### config.mk
export PLATFORM = ihp-sg13g2
export DESIGN_NAME = ad_pixel_capture_flat
export DESIGN_NICKNAME = d
export VERILOG_FILES = /design/src/rtl/ad_pixel_capture_if.sv /design/src/rtl/ad_pixel_capture.sv /design/src/flat_wrapper.sv
export SDC_FILE = /design/constraint.sdc
export NUM_CORES = 1
export LEC_CHECK = 0
export BUFFER_PORTS_ARGS = -buffer_cell sg13g2_buf_4
export CORE_UTILIZATION = 55
export CTS_CLUSTER_SIZE = 4
export DETAILED_ROUTE_END_ITERATION = 6
export MAX_ROUTING_LAYER = Metal4
export PLACE_DENSITY = 0.86
export SYNTH_ARGS = -nofsm -noshare
export SYNTH_HDL_FRONTEND = slang
export SYNTH_SLANG_ARGS = --single-unit
### constraint.sdc
create_clock -name clk -period 1.55 [get_ports clk]
set_input_delay 0.0775 -clock clk [delete_from_list [all_inputs] [get_ports clk]]
set_output_delay 0.0775 -clock clk [all_outputs]
set_load 0.05 [all_outputs]
### src/rtl/ad_pixel_capture_if.sv
// ad_pixel_capture_if: groups the ADC-side strobes/bus, the pixel stream and
// the status outputs of ad_pixel_capture into one bundle.
// Ports (signals): ad_adclk/ad_oeb_n/ad_data (ADC side), clear_ovf,
//   pix_data/pix_sol/pix_valid/pix_ready (stream), ovf, line_count,
//   testpat (only with CCD_CAPTURE_TESTPAT_EN defined).
// master = producer of ADC strobes and consumer of pixels; slave = capture block.
interface ad_pixel_capture_if;
    logic        ad_adclk;
    logic        ad_oeb_n;
    logic [7:0]  ad_data;
    logic        clear_ovf;
    logic [15:0] pix_data;
    logic        pix_sol;
    logic        pix_valid;
    logic        pix_ready;
    logic        ovf;
    logic [11:0] line_count;
`ifdef CCD_CAPTURE_TESTPAT_EN
    logic        testpat;

    modport master (
        output ad_adclk, ad_oeb_n, ad_data, clear_ovf, pix_ready, testpat,
        input  pix_data, pix_sol, pix_valid, ovf, line_count
    );
    modport slave (
        input  ad_adclk, ad_oeb_n, ad_data, clear_ovf, pix_ready, testpat,
        output pix_data, pix_sol, pix_valid, ovf, line_count
    );
`else
    modport master (
        output ad_adclk, ad_oeb_n, ad_data, clear_ovf, pix_ready,
        input  pix_data, pix_sol, pix_valid, ovf, line_count
    );
    modport slave (
        input  ad_adclk, ad_oeb_n, ad_data, clear_ovf, pix_ready,
        output pix_data, pix_sol, pix_valid, ovf, line_count
    );
`endif
endinterface

### src/rtl/ad_pixel_capture.sv
// ad_pixel_capture: receive side of the CCD/ADC readout path. Registers the
// multiplexed 8-bit ADC bus, pairs rise/fall bytes into 16-bit pixels, drops
// PIPE_SKIP pixels per line, tags the first kept pixel and queues pixels.
// Ports: clk, rst (sync, active-high), bus (ad_pixel_capture_if.slave).
// Optional feature macro: CCD_CAPTURE_TESTPAT_EN (adds bus.testpat; kept
// pixel data replaced by its index within the line while testpat = 1).

// Generic FIFO with pointer-MSB full/empty detection.
// Latency: push visible at o_vld the cycle after the write; head is combinational.
// Backpressure: push+pop when full both honoured; push when full without pop dropped (o_drop).
module ad_pixel_capture_fifo #(
    parameter int W     = 17,
    parameter int DEPTH = 16
) (
    input  logic         clk,
    input  logic         rst,
    input  logic         i_push,
    input  logic [W-1:0] i_push_dat,
    input  logic         i_pop,
    output logic [W-1:0] o_dat,
    output logic         o_vld,
    output logic         o_drop
);
    localparam int AW = $clog2(DEPTH);

    logic [W-1:0] r_mem [DEPTH];
    logic [AW:0]  r_wr_ptr;
    logic [AW:0]  r_rd_ptr;
    logic         w_empty;
    logic         w_full;
    logic         w_pop;
    logic         w_wr;

    assign w_empty = (r_wr_ptr == r_rd_ptr);
    assign w_full  = (r_wr_ptr[AW] != r_rd_ptr[AW]) &&
                     (r_wr_ptr[AW-1:0] == r_rd_ptr[AW-1:0]);
    assign w_pop   = i_pop & ~w_empty;
    // When full, the write slot is the slot being popped, so a same-cycle
    // pop frees exactly the entry we overwrite.
    assign w_wr    = i_push & (~w_full | w_pop);

    always_ff @(posedge clk) begin
        if (rst) begin
            r_wr_ptr <= '0;
            r_rd_ptr <= '0;
        end else begin
            if (w_wr)  r_wr_ptr <= r_wr_ptr + 1'b1;
            if (w_pop) r_rd_ptr <= r_rd_ptr + 1'b1;
        end
    end

    always_ff @(posedge clk) begin
        if (w_wr) r_mem[r_wr_ptr[AW-1:0]] <= i_push_dat;
    end

    // Head forced to zero when empty so outputs are defined from reset.
    assign o_dat  = w_empty ? '0 : r_mem[r_rd_ptr[AW-1:0]];
    assign o_vld  = ~w_empty;
    assign o_drop = i_push & w_full & ~w_pop;
endmodule

// Pixel capture: strobe registering, line FSM, byte pairing, skip/sol tagging.
// Latency: fall on ADC cycle N -> registered N+1 -> pix_valid N+2 (FIFO empty).
// Backpressure: pix_valid/pix_ready; pixels arriving at a full FIFO are dropped and set ovf.
module ad_pixel_capture #(
    parameter int FIFO_DEPTH = 16,
    parameter int PIPE_SKIP  = 3
) (
    input  logic               clk,
    input  logic               rst,
    ad_pixel_capture_if.slave  bus
);
    typedef enum logic {S_IDLE, S_LINE} state_t;

    // Registered ADC strobes and bus (same clock domain as the sequencer).
    logic        r_adclk;
    logic        r_adclk_d;
    logic        r_oeb_n;
    logic [7:0]  r_data;
    logic        w_rise;
    logic        w_fall;

    state_t      r_state, w_state_nxt;
    logic        r_armed, w_armed_nxt;
    logic        r_have_hi, w_have_hi_nxt;
    logic [7:0]  r_hi_byte, w_hi_byte_nxt;
    logic [3:0]  r_skip_cnt, w_skip_cnt_nxt;
    logic        r_sol_pend, w_sol_pend_nxt;
    logic [11:0] r_line_count;
    logic        w_line_inc;
`ifdef CCD_CAPTURE_TESTPAT_EN
    logic [15:0] r_pix_idx, w_pix_idx_nxt;
`endif

    logic        w_push;
    logic [15:0] w_push_dat;
    logic        w_push_sol;
    logic [16:0] w_head;
    logic        w_drop;
    logic        r_ovf;

    always_ff @(posedge clk) begin
        if (rst) begin
            r_adclk   <= 1'b0;
            r_adclk_d <= 1'b0;
            r_oeb_n   <= 1'b0;
            r_data    <= 8'd0;
        end else begin
            r_adclk   <= bus.ad_adclk;
            r_adclk_d <= r_adclk;
            r_oeb_n   <= bus.ad_oeb_n;
            r_data    <= bus.ad_data;
        end
    end

    assign w_rise = r_adclk & ~r_adclk_d;
    assign w_fall = ~r_adclk & r_adclk_d;

    always_ff @(posedge clk) begin
        if (rst) begin
            r_state      <= S_IDLE;
            r_armed      <= 1'b0;
            r_have_hi    <= 1'b0;
            r_hi_byte    <= 8'd0;
            r_skip_cnt   <= 4'd0;
            r_sol_pend   <= 1'b0;
            r_line_count <= 12'd0;
`ifdef CCD_CAPTURE_TESTPAT_EN
            r_pix_idx    <= 16'd0;
`endif
        end else begin
            r_state    <= w_state_nxt;
            r_armed    <= w_armed_nxt;
            r_have_hi  <= w_have_hi_nxt;
            r_hi_byte  <= w_hi_byte_nxt;
            r_skip_cnt <= w_skip_cnt_nxt;
            r_sol_pend <= w_sol_pend_nxt;
            if (w_line_inc) r_line_count <= r_line_count + 12'd1;
`ifdef CCD_CAPTURE_TESTPAT_EN
            r_pix_idx  <= w_pix_idx_nxt;
`endif
        end
    end

    always_comb begin
        w_state_nxt    = r_state;
        w_armed_nxt    = r_armed;
        w_have_hi_nxt  = r_have_hi;
        w_hi_byte_nxt  = r_hi_byte;
        w_skip_cnt_nxt = r_skip_cnt;
        w_sol_pend_nxt = r_sol_pend;
        w_line_inc     = 1'b0;
        w_push         = 1'b0;
        w_push_sol     = r_sol_pend;
        w_push_dat     = {r_hi_byte, r_data};
`ifdef CCD_CAPTURE_TESTPAT_EN
        w_pix_idx_nxt  = r_pix_idx;
        if (bus.testpat) w_push_dat = r_pix_idx;
`endif
        case (r_state)
            S_IDLE: begin
                // Registered oeb resets low, so a line may only start once
                // oeb has been seen high; this keeps a mid-line reset from
                // capturing the tail of the interrupted line.
                if (r_oeb_n) begin
                    w_armed_nxt = 1'b1;
                end else if (r_armed) begin
                    w_state_nxt    = S_LINE;
                    w_armed_nxt    = 1'b0;
                    w_have_hi_nxt  = 1'b0;
                    w_skip_cnt_nxt = 4'(PIPE_SKIP);
                    w_sol_pend_nxt = 1'b1;
`ifdef CCD_CAPTURE_TESTPAT_EN
                    w_pix_idx_nxt  = 16'd0;
`endif
                end
            end
            S_LINE: begin
                // Line end wins over any edge registered in the same cycle.
                if (r_oeb_n) begin
                    w_state_nxt   = S_IDLE;
                    w_line_inc    = 1'b1;
                    w_have_hi_nxt = 1'b0;
                end else if (w_rise) begin
                    w_hi_byte_nxt = r_data;
                    w_have_hi_nxt = 1'b1;
                end else if (w_fall && r_have_hi) begin
                    w_have_hi_nxt = 1'b0;
                    if (r_skip_cnt != 4'd0) begin
                        w_skip_cnt_nxt = r_skip_cnt - 4'd1;
                    end else begin
                        w_push         = 1'b1;
                        w_sol_pend_nxt = 1'b0;
`ifdef CCD_CAPTURE_TESTPAT_EN
                        w_pix_idx_nxt  = r_pix_idx + 16'd1;
`endif
                    end
                end
            end
        endcase
    end

    ad_pixel_capture_fifo #(
        .W     (17),
        .DEPTH (FIFO_DEPTH)
    ) u_fifo (
        .clk        (clk),
        .rst        (rst),
        .i_push     (w_push),
        .i_push_dat ({w_push_sol, w_push_dat}),
        .i_pop      (bus.pix_ready),
        .o_dat      (w_head),
        .o_vld      (bus.pix_valid),
        .o_drop     (w_drop)
    );

    // A new drop beats a coincident clear.
    always_ff @(posedge clk) begin
        if (rst)                r_ovf <= 1'b0;
        else if (w_drop)        r_ovf <= 1'b1;
        else if (bus.clear_ovf) r_ovf <= 1'b0;
    end

    assign bus.pix_data   = w_head[15:0];
    assign bus.pix_sol    = w_head[16];
    assign bus.ovf        = r_ovf;
    assign bus.line_count = r_line_count;
endmodule

### src/flat_wrapper.sv
// flat-port wrapper written by rule: the top's interface ports become plain ports
module ad_pixel_capture_flat 
#(
    parameter int FIFO_DEPTH = 16,
    parameter int PIPE_SKIP  = 3
)
  (clk, rst, bus_ad_adclk, bus_ad_oeb_n, bus_ad_data, bus_clear_ovf, bus_pix_ready, bus_pix_data, bus_pix_sol, bus_pix_valid, bus_ovf, bus_line_count);
  ad_pixel_capture_if bus_i ();
  input  logic clk;
  input  logic rst;
  input wire logic [$bits(bus_i.ad_adclk)-1:0] bus_ad_adclk;
  input wire logic [$bits(bus_i.ad_oeb_n)-1:0] bus_ad_oeb_n;
  input wire logic [$bits(bus_i.ad_data)-1:0] bus_ad_data;
  input wire logic [$bits(bus_i.clear_ovf)-1:0] bus_clear_ovf;
  input wire logic [$bits(bus_i.pix_ready)-1:0] bus_pix_ready;
  output wire logic [$bits(bus_i.pix_data)-1:0] bus_pix_data;
  output wire logic [$bits(bus_i.pix_sol)-1:0] bus_pix_sol;
  output wire logic [$bits(bus_i.pix_valid)-1:0] bus_pix_valid;
  output wire logic [$bits(bus_i.ovf)-1:0] bus_ovf;
  output wire logic [$bits(bus_i.line_count)-1:0] bus_line_count;
  assign bus_i.ad_adclk = bus_ad_adclk;
  assign bus_i.ad_oeb_n = bus_ad_oeb_n;
  assign bus_i.ad_data = bus_ad_data;
  assign bus_i.clear_ovf = bus_clear_ovf;
  assign bus_i.pix_ready = bus_pix_ready;
  assign bus_pix_data = bus_i.pix_data;
  assign bus_pix_sol = bus_i.pix_sol;
  assign bus_pix_valid = bus_i.pix_valid;
  assign bus_ovf = bus_i.ovf;
  assign bus_line_count = bus_i.line_count;
  ad_pixel_capture #(.FIFO_DEPTH(FIFO_DEPTH), .PIPE_SKIP(PIPE_SKIP)) u_core (.clk(clk), .rst(rst), .bus(bus_i));
endmodule
==> results of run 1 <==
[what timing repair did]
| item | in CTS | in global routing |
|---|---|---|
| gates resized for setup | 88 | 81 |
| endpoints found under the hold margin | 34 | 0 |
| pin swaps | 13 | 27 |
| hold buffers | 20 | 0 |
| setup buffers | 16 | 36 |
| endpoints found under the setup margin | 146 | 268 |
[layout make-up]
type	count	area share [%]
Tie cell	326	6.25
Inverter	9	0.177
Clock inverter	1	0.0192
Timing Repair Buffer	265	11.0
Sequential cell	326	42.3
Multi-Input combinational cell	586	26.7
Clock buffer	113	13.5
[Yosys cell counts (2+ instances only)]
cell / number / area share [%]
nand2_1: 27 / 0.71
and2_1: 5 / 0.16
buf_2: 8 / 0.26
and3_2: 3 / 0.14
xnor2_1: 5 / 0.26
buf_16: 5 / 0.82
xor2_1: 14 / 0.73
nor2b_1: 18 / 0.59
and4_1: 6 / 0.31
nor2_1: 27 / 0.71
nor2b_2: 2 / 0.092
mux4_1: 68 / 9.4
nand2b_1: 4 / 0.13
a21o_1: 2 / 0.092
o21ai_1: 14 / 0.46
a21oi_1: 41 / 1.3
nor3_1: 4 / 0.13
buf_8: 31 / 2.6
buf_4: 16 / 0.84
a22oi_1: 35 / 1.4
mux2_1: 274 / 18
or3_1: 4 / 0.18
buf_1: 56 / 1.5
nand3b_1: 5 / 0.23
nor4_2: 2 / 0.16
inv_1: 8 / 0.16
nand3_1: 11 / 0.36
dfrbpq_1: 326 / 58
nand4_1: 10 / 0.39
[worst max-delay path, cell delays in order, from the launching register on]
cell and delay, ns:
dfrbpq_2 0.25, buf_8 0.11, buf_1 0.11, mux4_1 0.29
a22oi_1 0.14, a21oi_2 0.13, buf_8 0.12
[through the flow]
stage,utilization (%),TNS [ns],power [W]
after floorplan,-,0,0.0117
after global placement,62.5,-0.0114,0.0117
after detailed placement,62.5,-1.81,0.0117
after CTS,75.0,-0.373,0.0259
after global routing,77.1,-7.99,0.0265
final,77.1,-0.660,0.0261
[power by group through the flow]
stage | Sequential (W) | Clock (W) | Combinational (W)
global placement | 0.0115 | 0 | 0.000183
floorplan | 0.0115 | 0 | 0.000155
global route | 0.0115 | 0.0147 | 0.000307
CTS | 0.0115 | 0.0142 | 0.000221
finish | 0.0115 | 0.0144 | 0.000282
detailed placement | 0.0115 | 0 | 0.000186
[flip-flops by register name, summed over array words and instances, names as in the netlist, named ones only]
name	flops
u_core.u_fifo.r_mem	272
u_core.bus.line_count	12
u_core.r_data	8
u_core.r_hi_byte	8
u_core.u_fifo.r_rd_ptr	5
u_core.u_fifo.r_wr_ptr	5
u_core.r_skip_cnt	4
u_core.bus.ovf	1
u_core.r_adclk	1
u_core.r_adclk_d	1
u_core.r_armed	1
u_core.r_have_hi	1
u_core.r_oeb_n	1
u_core.r_sol_pend	1
u_core.r_state	1
[kinds of logic (layout without fill, tap and decap cells)]
group | Yosys count | after routing | share of synthesized area (%)
and+or+nand+nor | 132 | 132 | 4.46
other | 1 | 326 | 0.0262
DFF | 326 | 326 | 57.7
xor gates and xnor gates | 19 | 19 | 0.996
AOI/OAI and AO/OA | 93 | 93 | 3.32
muxes | 342 | 342 | 27.3
buffers and inverters | 125 | 388 | 6.22
[worst paths after layout]
path | startpoint | cells after the start | endpoint
max | flip-flop | 6 | bus_pix_data[5]
min | rst | 3 | u_core.r_skip_cnt[0]
max reg2reg | u_core.r_adclk | 7 | u_core.u_fifo.r_mem[6][9]
min reg2reg | u_core.r_armed | 2 | u_core.r_armed
[layer usage]
layer	vias to the layer above	routed length [microns]	track usage [%]
Metal5	-	0	-
Metal4	0	5860	1.44
Metal3	646	26600	16.4
Metal2	5578	37400	30.7
Metal1	4967	-	-
==> summary.md, run 1 <==
| Metric | Value |
|---|---|
| Fin. max-slew vios | `0` |
| Leakage | `1140 nW` |
| Max Buffers Root-to-Sink | `3` |
| Multi-input logic area | `between 10000 and 15000 sq um` |
| Core Footprint | `49000 sq um` |
| Setup violators final | `25` |
| Die W | `roughly 260 microns` |
| Residual DRC count | `0` |
| Failing checks | `max-fanout violations, negative setup slack` |
| Vias | `roughly 11000` |
| Crit path time final | `1.63 ns` |
| Int Power | `0.0220 W` |
| P per Cell Area | `690 nW/um^2` |
| Period utilization | `105%` |
| Nets | `~1600` |
| Largest net degree at the start of global routing | `17` |
| Synth-to-Final Area Change | `36.6%` |
| Commonest non-fill, non-tap cell in the layout | `tiehi` |
| Crit Path Max Fanout | `6` |
| Hold Fails Final Rpt | `0` |
| Routed wire per std cell | `43.0 microns` |
| Vias in the first global route | `roughly 11000` |
| Layout fillers | `approximately 1500` |
| Max Cap Violations | `0` |
| Syn Inst Count | `around 1000` |
| VDD IR max | `8.86 mV` |
| Well Taps | `0` |
| Net Sw Frac | `between 10% and 20%` |
| RSZ-0062 raised after global routing | `yes` |
| Number of antenna repair diodes | `0` |
| Post-Syn Area | `~28000 sq um` |
| Status | `finished with violations` |
| Clk slew on worst S/H paths | `0.02 ns` |
| Part of the power in registers | `a little over two fifths` |
| Worst min path class | `input pin to flip-flop` |
| Primary FF master, synth | `dfrbpq_1` |
| Net Switching | `around 0.0041 W` |
| Synth cell types | `36` |
| Die area | `67300 sq um` |
| # IOs | `45` |
| Drt initial violations | `between 1000 and 1500` |
| Slew headroom | `about nine tenths` |
| GPL Wtd Cong | `approximately 0.60` |
| Max-fanout violation count | `1` |
| Dpl ws | `-0.110 ns` |
| Routed Antenna Nets | `0` |
| CP startpoint kind | `flip-flop` |
| Final HPWL DP | `around 35 mm` |
| Least-Margin Pin Slew | `between 0.2 and 0.3 ns` |
| Dpl cells | `1441` |
| Syn Area/Cell | `around 27 sq um` |
| CTS tree | `done` |
| Final hold slack | `between 0.2 and 0.25 ns` |
| H-tree levels | `4` |
| Reg2reg setup slack | `-0.01 ns` |
| GR Util All Layers | `between 10% and 20%` |
| Final worst slack | `-0.0833 ns` |
| CP Class | `flip-flop to output port` |
| DP Area | `roughly 31000 sq um` |
| Vias per inst | `approximately 7` |
| Final instance area | `about 38000 sq um` |
| Final clock skew | `slightly above 0.009 ns` |
| Final instance count without filler cells | `1626` |
| Crit. End Element | `output port` |
| Sequential Area | `roughly 16000 sq um` |
| IO buf count | `44` |
| Required time of the worst setup path | `1.47 ns` |
| Clock power share | `a little under three fifths` |
| First-pass detailed-route iteration total | `5` |
| Critical Path AT | `roughly 1.6 ns` |
| Most frequent cells in the layout | `tiehi, dfrbpq_1, mux2_1` |
| Combinational Power Share | `under 10%` |
| CTS Buf Count | `99` |
| Root Buffer | `buf_8` |
| Drt total wl | `between 60 and 70 mm` |
| Rows | `between 50 and 60` |
| Number of synthesized register bits | `326` |
| Clock latency on the worst-skew pair | `roughly 0.41 ns` |
| Initial antenna violation count | `0` |
| Syn. warnings | `1` |
| Share of cells above drive strength 1 | `between 15 and 20%` |
| Die height | `~260 microns` |
| Fraction of the yosys area taken by sequential cells | `57.7%` |
| Grt ovf | `0` |
| Fmax | `between 600 and 700 MHz` |
| Starting density of the core | `approximately 56%` |
| TritonCTS Sinks | `326` |
| Global-route wire length before repair | `just over 90 mm` |
No activity file was read; power rests on OpenSTA's default activity.
==> run 2: changes to the inputs <==
--- a/config.mk
+++ b/config.mk
@@ -6,6 +6,7 @@
 export NUM_CORES = 1
 export LEC_CHECK = 0
 export BUFFER_PORTS_ARGS = -buffer_cell sg13g2_buf_4
+export CORE_ASPECT_RATIO = 1.75
 export CORE_UTILIZATION = 55
 export CTS_CLUSTER_SIZE = 4
 export DETAILED_ROUTE_END_ITERATION = 6
==> run 2 against run 1 <==
Largest cell class unchanged. Core utilization fell by 2.9 points. Highest routed layer unchanged. Global-route usage rose by 1.2 points. Worst setup slack improved by 0.056 ns. Power fell by 0.14%. The flow still finishes with violations (max-fanout violations, negative setup slack). Sequential power barely moved. Worst hold slack got worse by 0.16 ns. Non-clock buffer count fell by 32. Clock power barely moved.
==> summary.md, run 2 (synthesized netlist as in run 1, its figures left out) <==
| Metric | Value |
|---|---|
| Max-fanout violation count | `1 (unchanged)` |
| Crit path time final | `1.58 ns (-0.0565 ns)` |
| Core Footprint | `49800 sq um (+1.6%)` |
| Max incr delay on CP | `0.24 ns (-0.05 ns)` |
| Share of cells above drive strength 1 | `17.9% (-1.4 points)` |
| Fmax | `634 MHz (+3.6%)` |
| GPL Wtd Cong | `0.609 (+0.99%)` |
| H-tree levels | `4 (unchanged)` |
| Number of antenna repair diodes | `0 (unchanged)` |
| Hold Fails Final Rpt | `0 (unchanged)` |
| Max Cap Violations | `0 (unchanged)` |
| Critical Path AT | `1.50 ns (-0.06 ns)` |
| TritonCTS Sinks | `326 (unchanged)` |
| Die area | `67900 sq um (+0.92%)` |
| Clock latency on the worst-skew pair | `0.33 ns (-0.08 ns)` |
| P per Cell Area | `705 nW/um^2 (+2.1%)` |
| Commonest non-fill, non-tap cell in the layout | `tiehi` |
| CP cell instances | `buf_16, buf_16, mux4_1, a22oi_1, a21oi_2, buf_8` |
| Period utilization | `102% (-3.6 points)` |
| Setup TNS | `-0.0268 ns (+0.633 ns)` |
| Grt ovf | `0 (unchanged)` |
| CTS Buf Count | `99 (unchanged)` |
| Failing checks | `max-fanout violations, negative setup slack` |
| Status | `finished with violations` |
| Cell repeated most along the worst path | `buf_16` |
| Rows | `78 (+34%)` |
| Well Taps | `0 (unchanged)` |
| Crit Path Max Fanout | `8 (+2)` |
| VDD IR max | `13.3 mV (+51%)` |
| Vias per inst | `7.10 (+3.1%)` |
| Routed wire per std cell | `43.4 microns (+0.96%)` |
| CTS tree | `done` |
| Die height | `332 microns (+28%)` |
| Vias in the first global route | `11100 (+1.6%)` |
| Fin. max-slew vios | `0 (unchanged)` |
| Drt initial violations | `1162 (+11%)` |
| Most frequent cells in the layout | `tiehi, dfrbpq_1, mux2_1` |
| GR Util All Layers | `17.4% (+1.2 points)` |
| Drt total wl | `69.1 mm (-1.0%)` |
| Routed Antenna Nets | `0 (unchanged)` |
| Final clock skew | `0.0110 ns (+0.00163 ns)` |
| Leakage | `1210 nW (+6.1%)` |
| Crit. End Element | `output port` |
| Die W | `205 microns (-21%)` |
| Slowest CP cell | `mux4_1` |
| Vias | `11300 (+1.1%)` |
| Root Buffer | `buf_16` |
| Max FFs per register | `272 (unchanged)` |
| IO buf count | `44 (unchanged)` |
| End-of-flow core utilization | `74.2% (-2.9 points)` |
| Residual DRC count | `0 (unchanged)` |
| Worst min path class | `input pin to flip-flop` |
| Final worst slack | `-0.0268 ns (+0.0565 ns)` |
| Slew headroom | `89.4% (+0.69 points)` |
| CP startpoint kind | `flip-flop` |
| Largest net degree at the start of global routing | `17 (unchanged)` |
| Synth-to-Final Area Change | `33.5%` |
| Clk slew on worst S/H paths | `0.02 ns (about the same)` |
| Nets | `1595 (-2.0%)` |
| Final HPWL DP | `35.1 mm (-1.1%)` |
| CP Class | `flip-flop to output port` |
| Required time of the worst setup path | `1.47 ns (about the same)` |
| Initial antenna violation count | `0 (unchanged)` |
| Least-Margin Pin Slew | `0.266 ns (-0.0174 ns)` |
| Starting density of the core | `55.6% (-0.88 points)` |
| RSZ-0062 raised after global routing | `yes` |
| Max Buffers Root-to-Sink | `3 (unchanged)` |
| First-pass detailed-route iteration total | `7 (+2)` |
| Setup violators final | `1 (-96%)` |
| # IOs | `45 (unchanged)` |
| Global-route wire length before repair | `94.7 mm (+4.7%)` |
==> run 2: final cells by class <==
type / count / area, sq um
inverters: 9 / 54.4
multi-input cells: 586 / 10100
fillers: 1628 / 12800
tie cells: 326 / 2370
repair buffers: 233 / 3360
clock buffers: 113 / 5130
flip-flops and latches: 326 / 16000
clock inverters: 1 / 7.26
==> run 2: worst paths after layout <==
check | from | to | slack (ns) | cells after the start
min | bus_clear_ovf | u_core.bus.ovf | 0.05 | 4
min reg2reg | u_core.u_fifo.r_mem[11][2] | u_core.u_fifo.r_mem[11][2] | 0.32 | 1
max reg2reg | u_core.r_skip_cnt[2] | u_core.u_fifo.r_mem[12][5] | 0.02 | 7
max | flip-flop | bus_pix_data[6] | -0.03 | 6
==> run 2: power breakdown <==
group,internal (W),switching [W]
logic,0.0000622,0.000203
clock network,0.0105,0.00381
registers,0.0114,0.0000235
==> run 2: per-stage QoR <==
step / cells / power (W) / instance area, sq um / hold WS [ns] / setup slack, ns
2_1_floorplan: 1363 / 0.0117 / 30100 / 0.168 / 0.111
5_1_grt: 1594 / 0.0264 / 37000 / 0.0452 / -0.100
6_report: 1594 / 0.0261 / 37000 / 0.0550 / -0.0268
3_5_place_dp: 1440 / 0.0117 / 30600 / 0.231 / -0.0261
4_1_cts: 1572 / 0.0258 / 36300 / 0.0336 / -0.0129
3_3_place_gp: 1440 / 0.0117 / 30600 / 0.231 / 0.00547
==> run 2: critical path: cells and delay by family (launching register included) <==
family / cells / cell delay (ns)
AO/OA/AOI/OAI: 2 / 0.38
buffers and inverters: 3 / 0.32
flip-flops: 1 / 0.23
multiplexers: 1 / 0.24
==> run 2: repair_timing <==
| action | 4_1_cts | 5_1_grt |
|---|---|---|
| setup buffers | 6 | 23 |
| endpoints found under the hold margin | 14 | 0 |
| pin swaps | 4 | 19 |
| endpoints found under the setup margin | 85 | 211 |
| resized for setup | 58 | 65 |
| cloned | 0 | 0 |
| hold buffers | 12 | 0 |
==> run 2: per-layer routing <==
layer / routed length (microns) / track usage, % / vias to the layer above
Metal2: 38100 / 34.8 / 5644
Metal1: - / - / 4901
Metal3: 24100 / 15.7 / 765
Metal5: 0 / - / -
Metal4: 6870 / 2.33 / 0
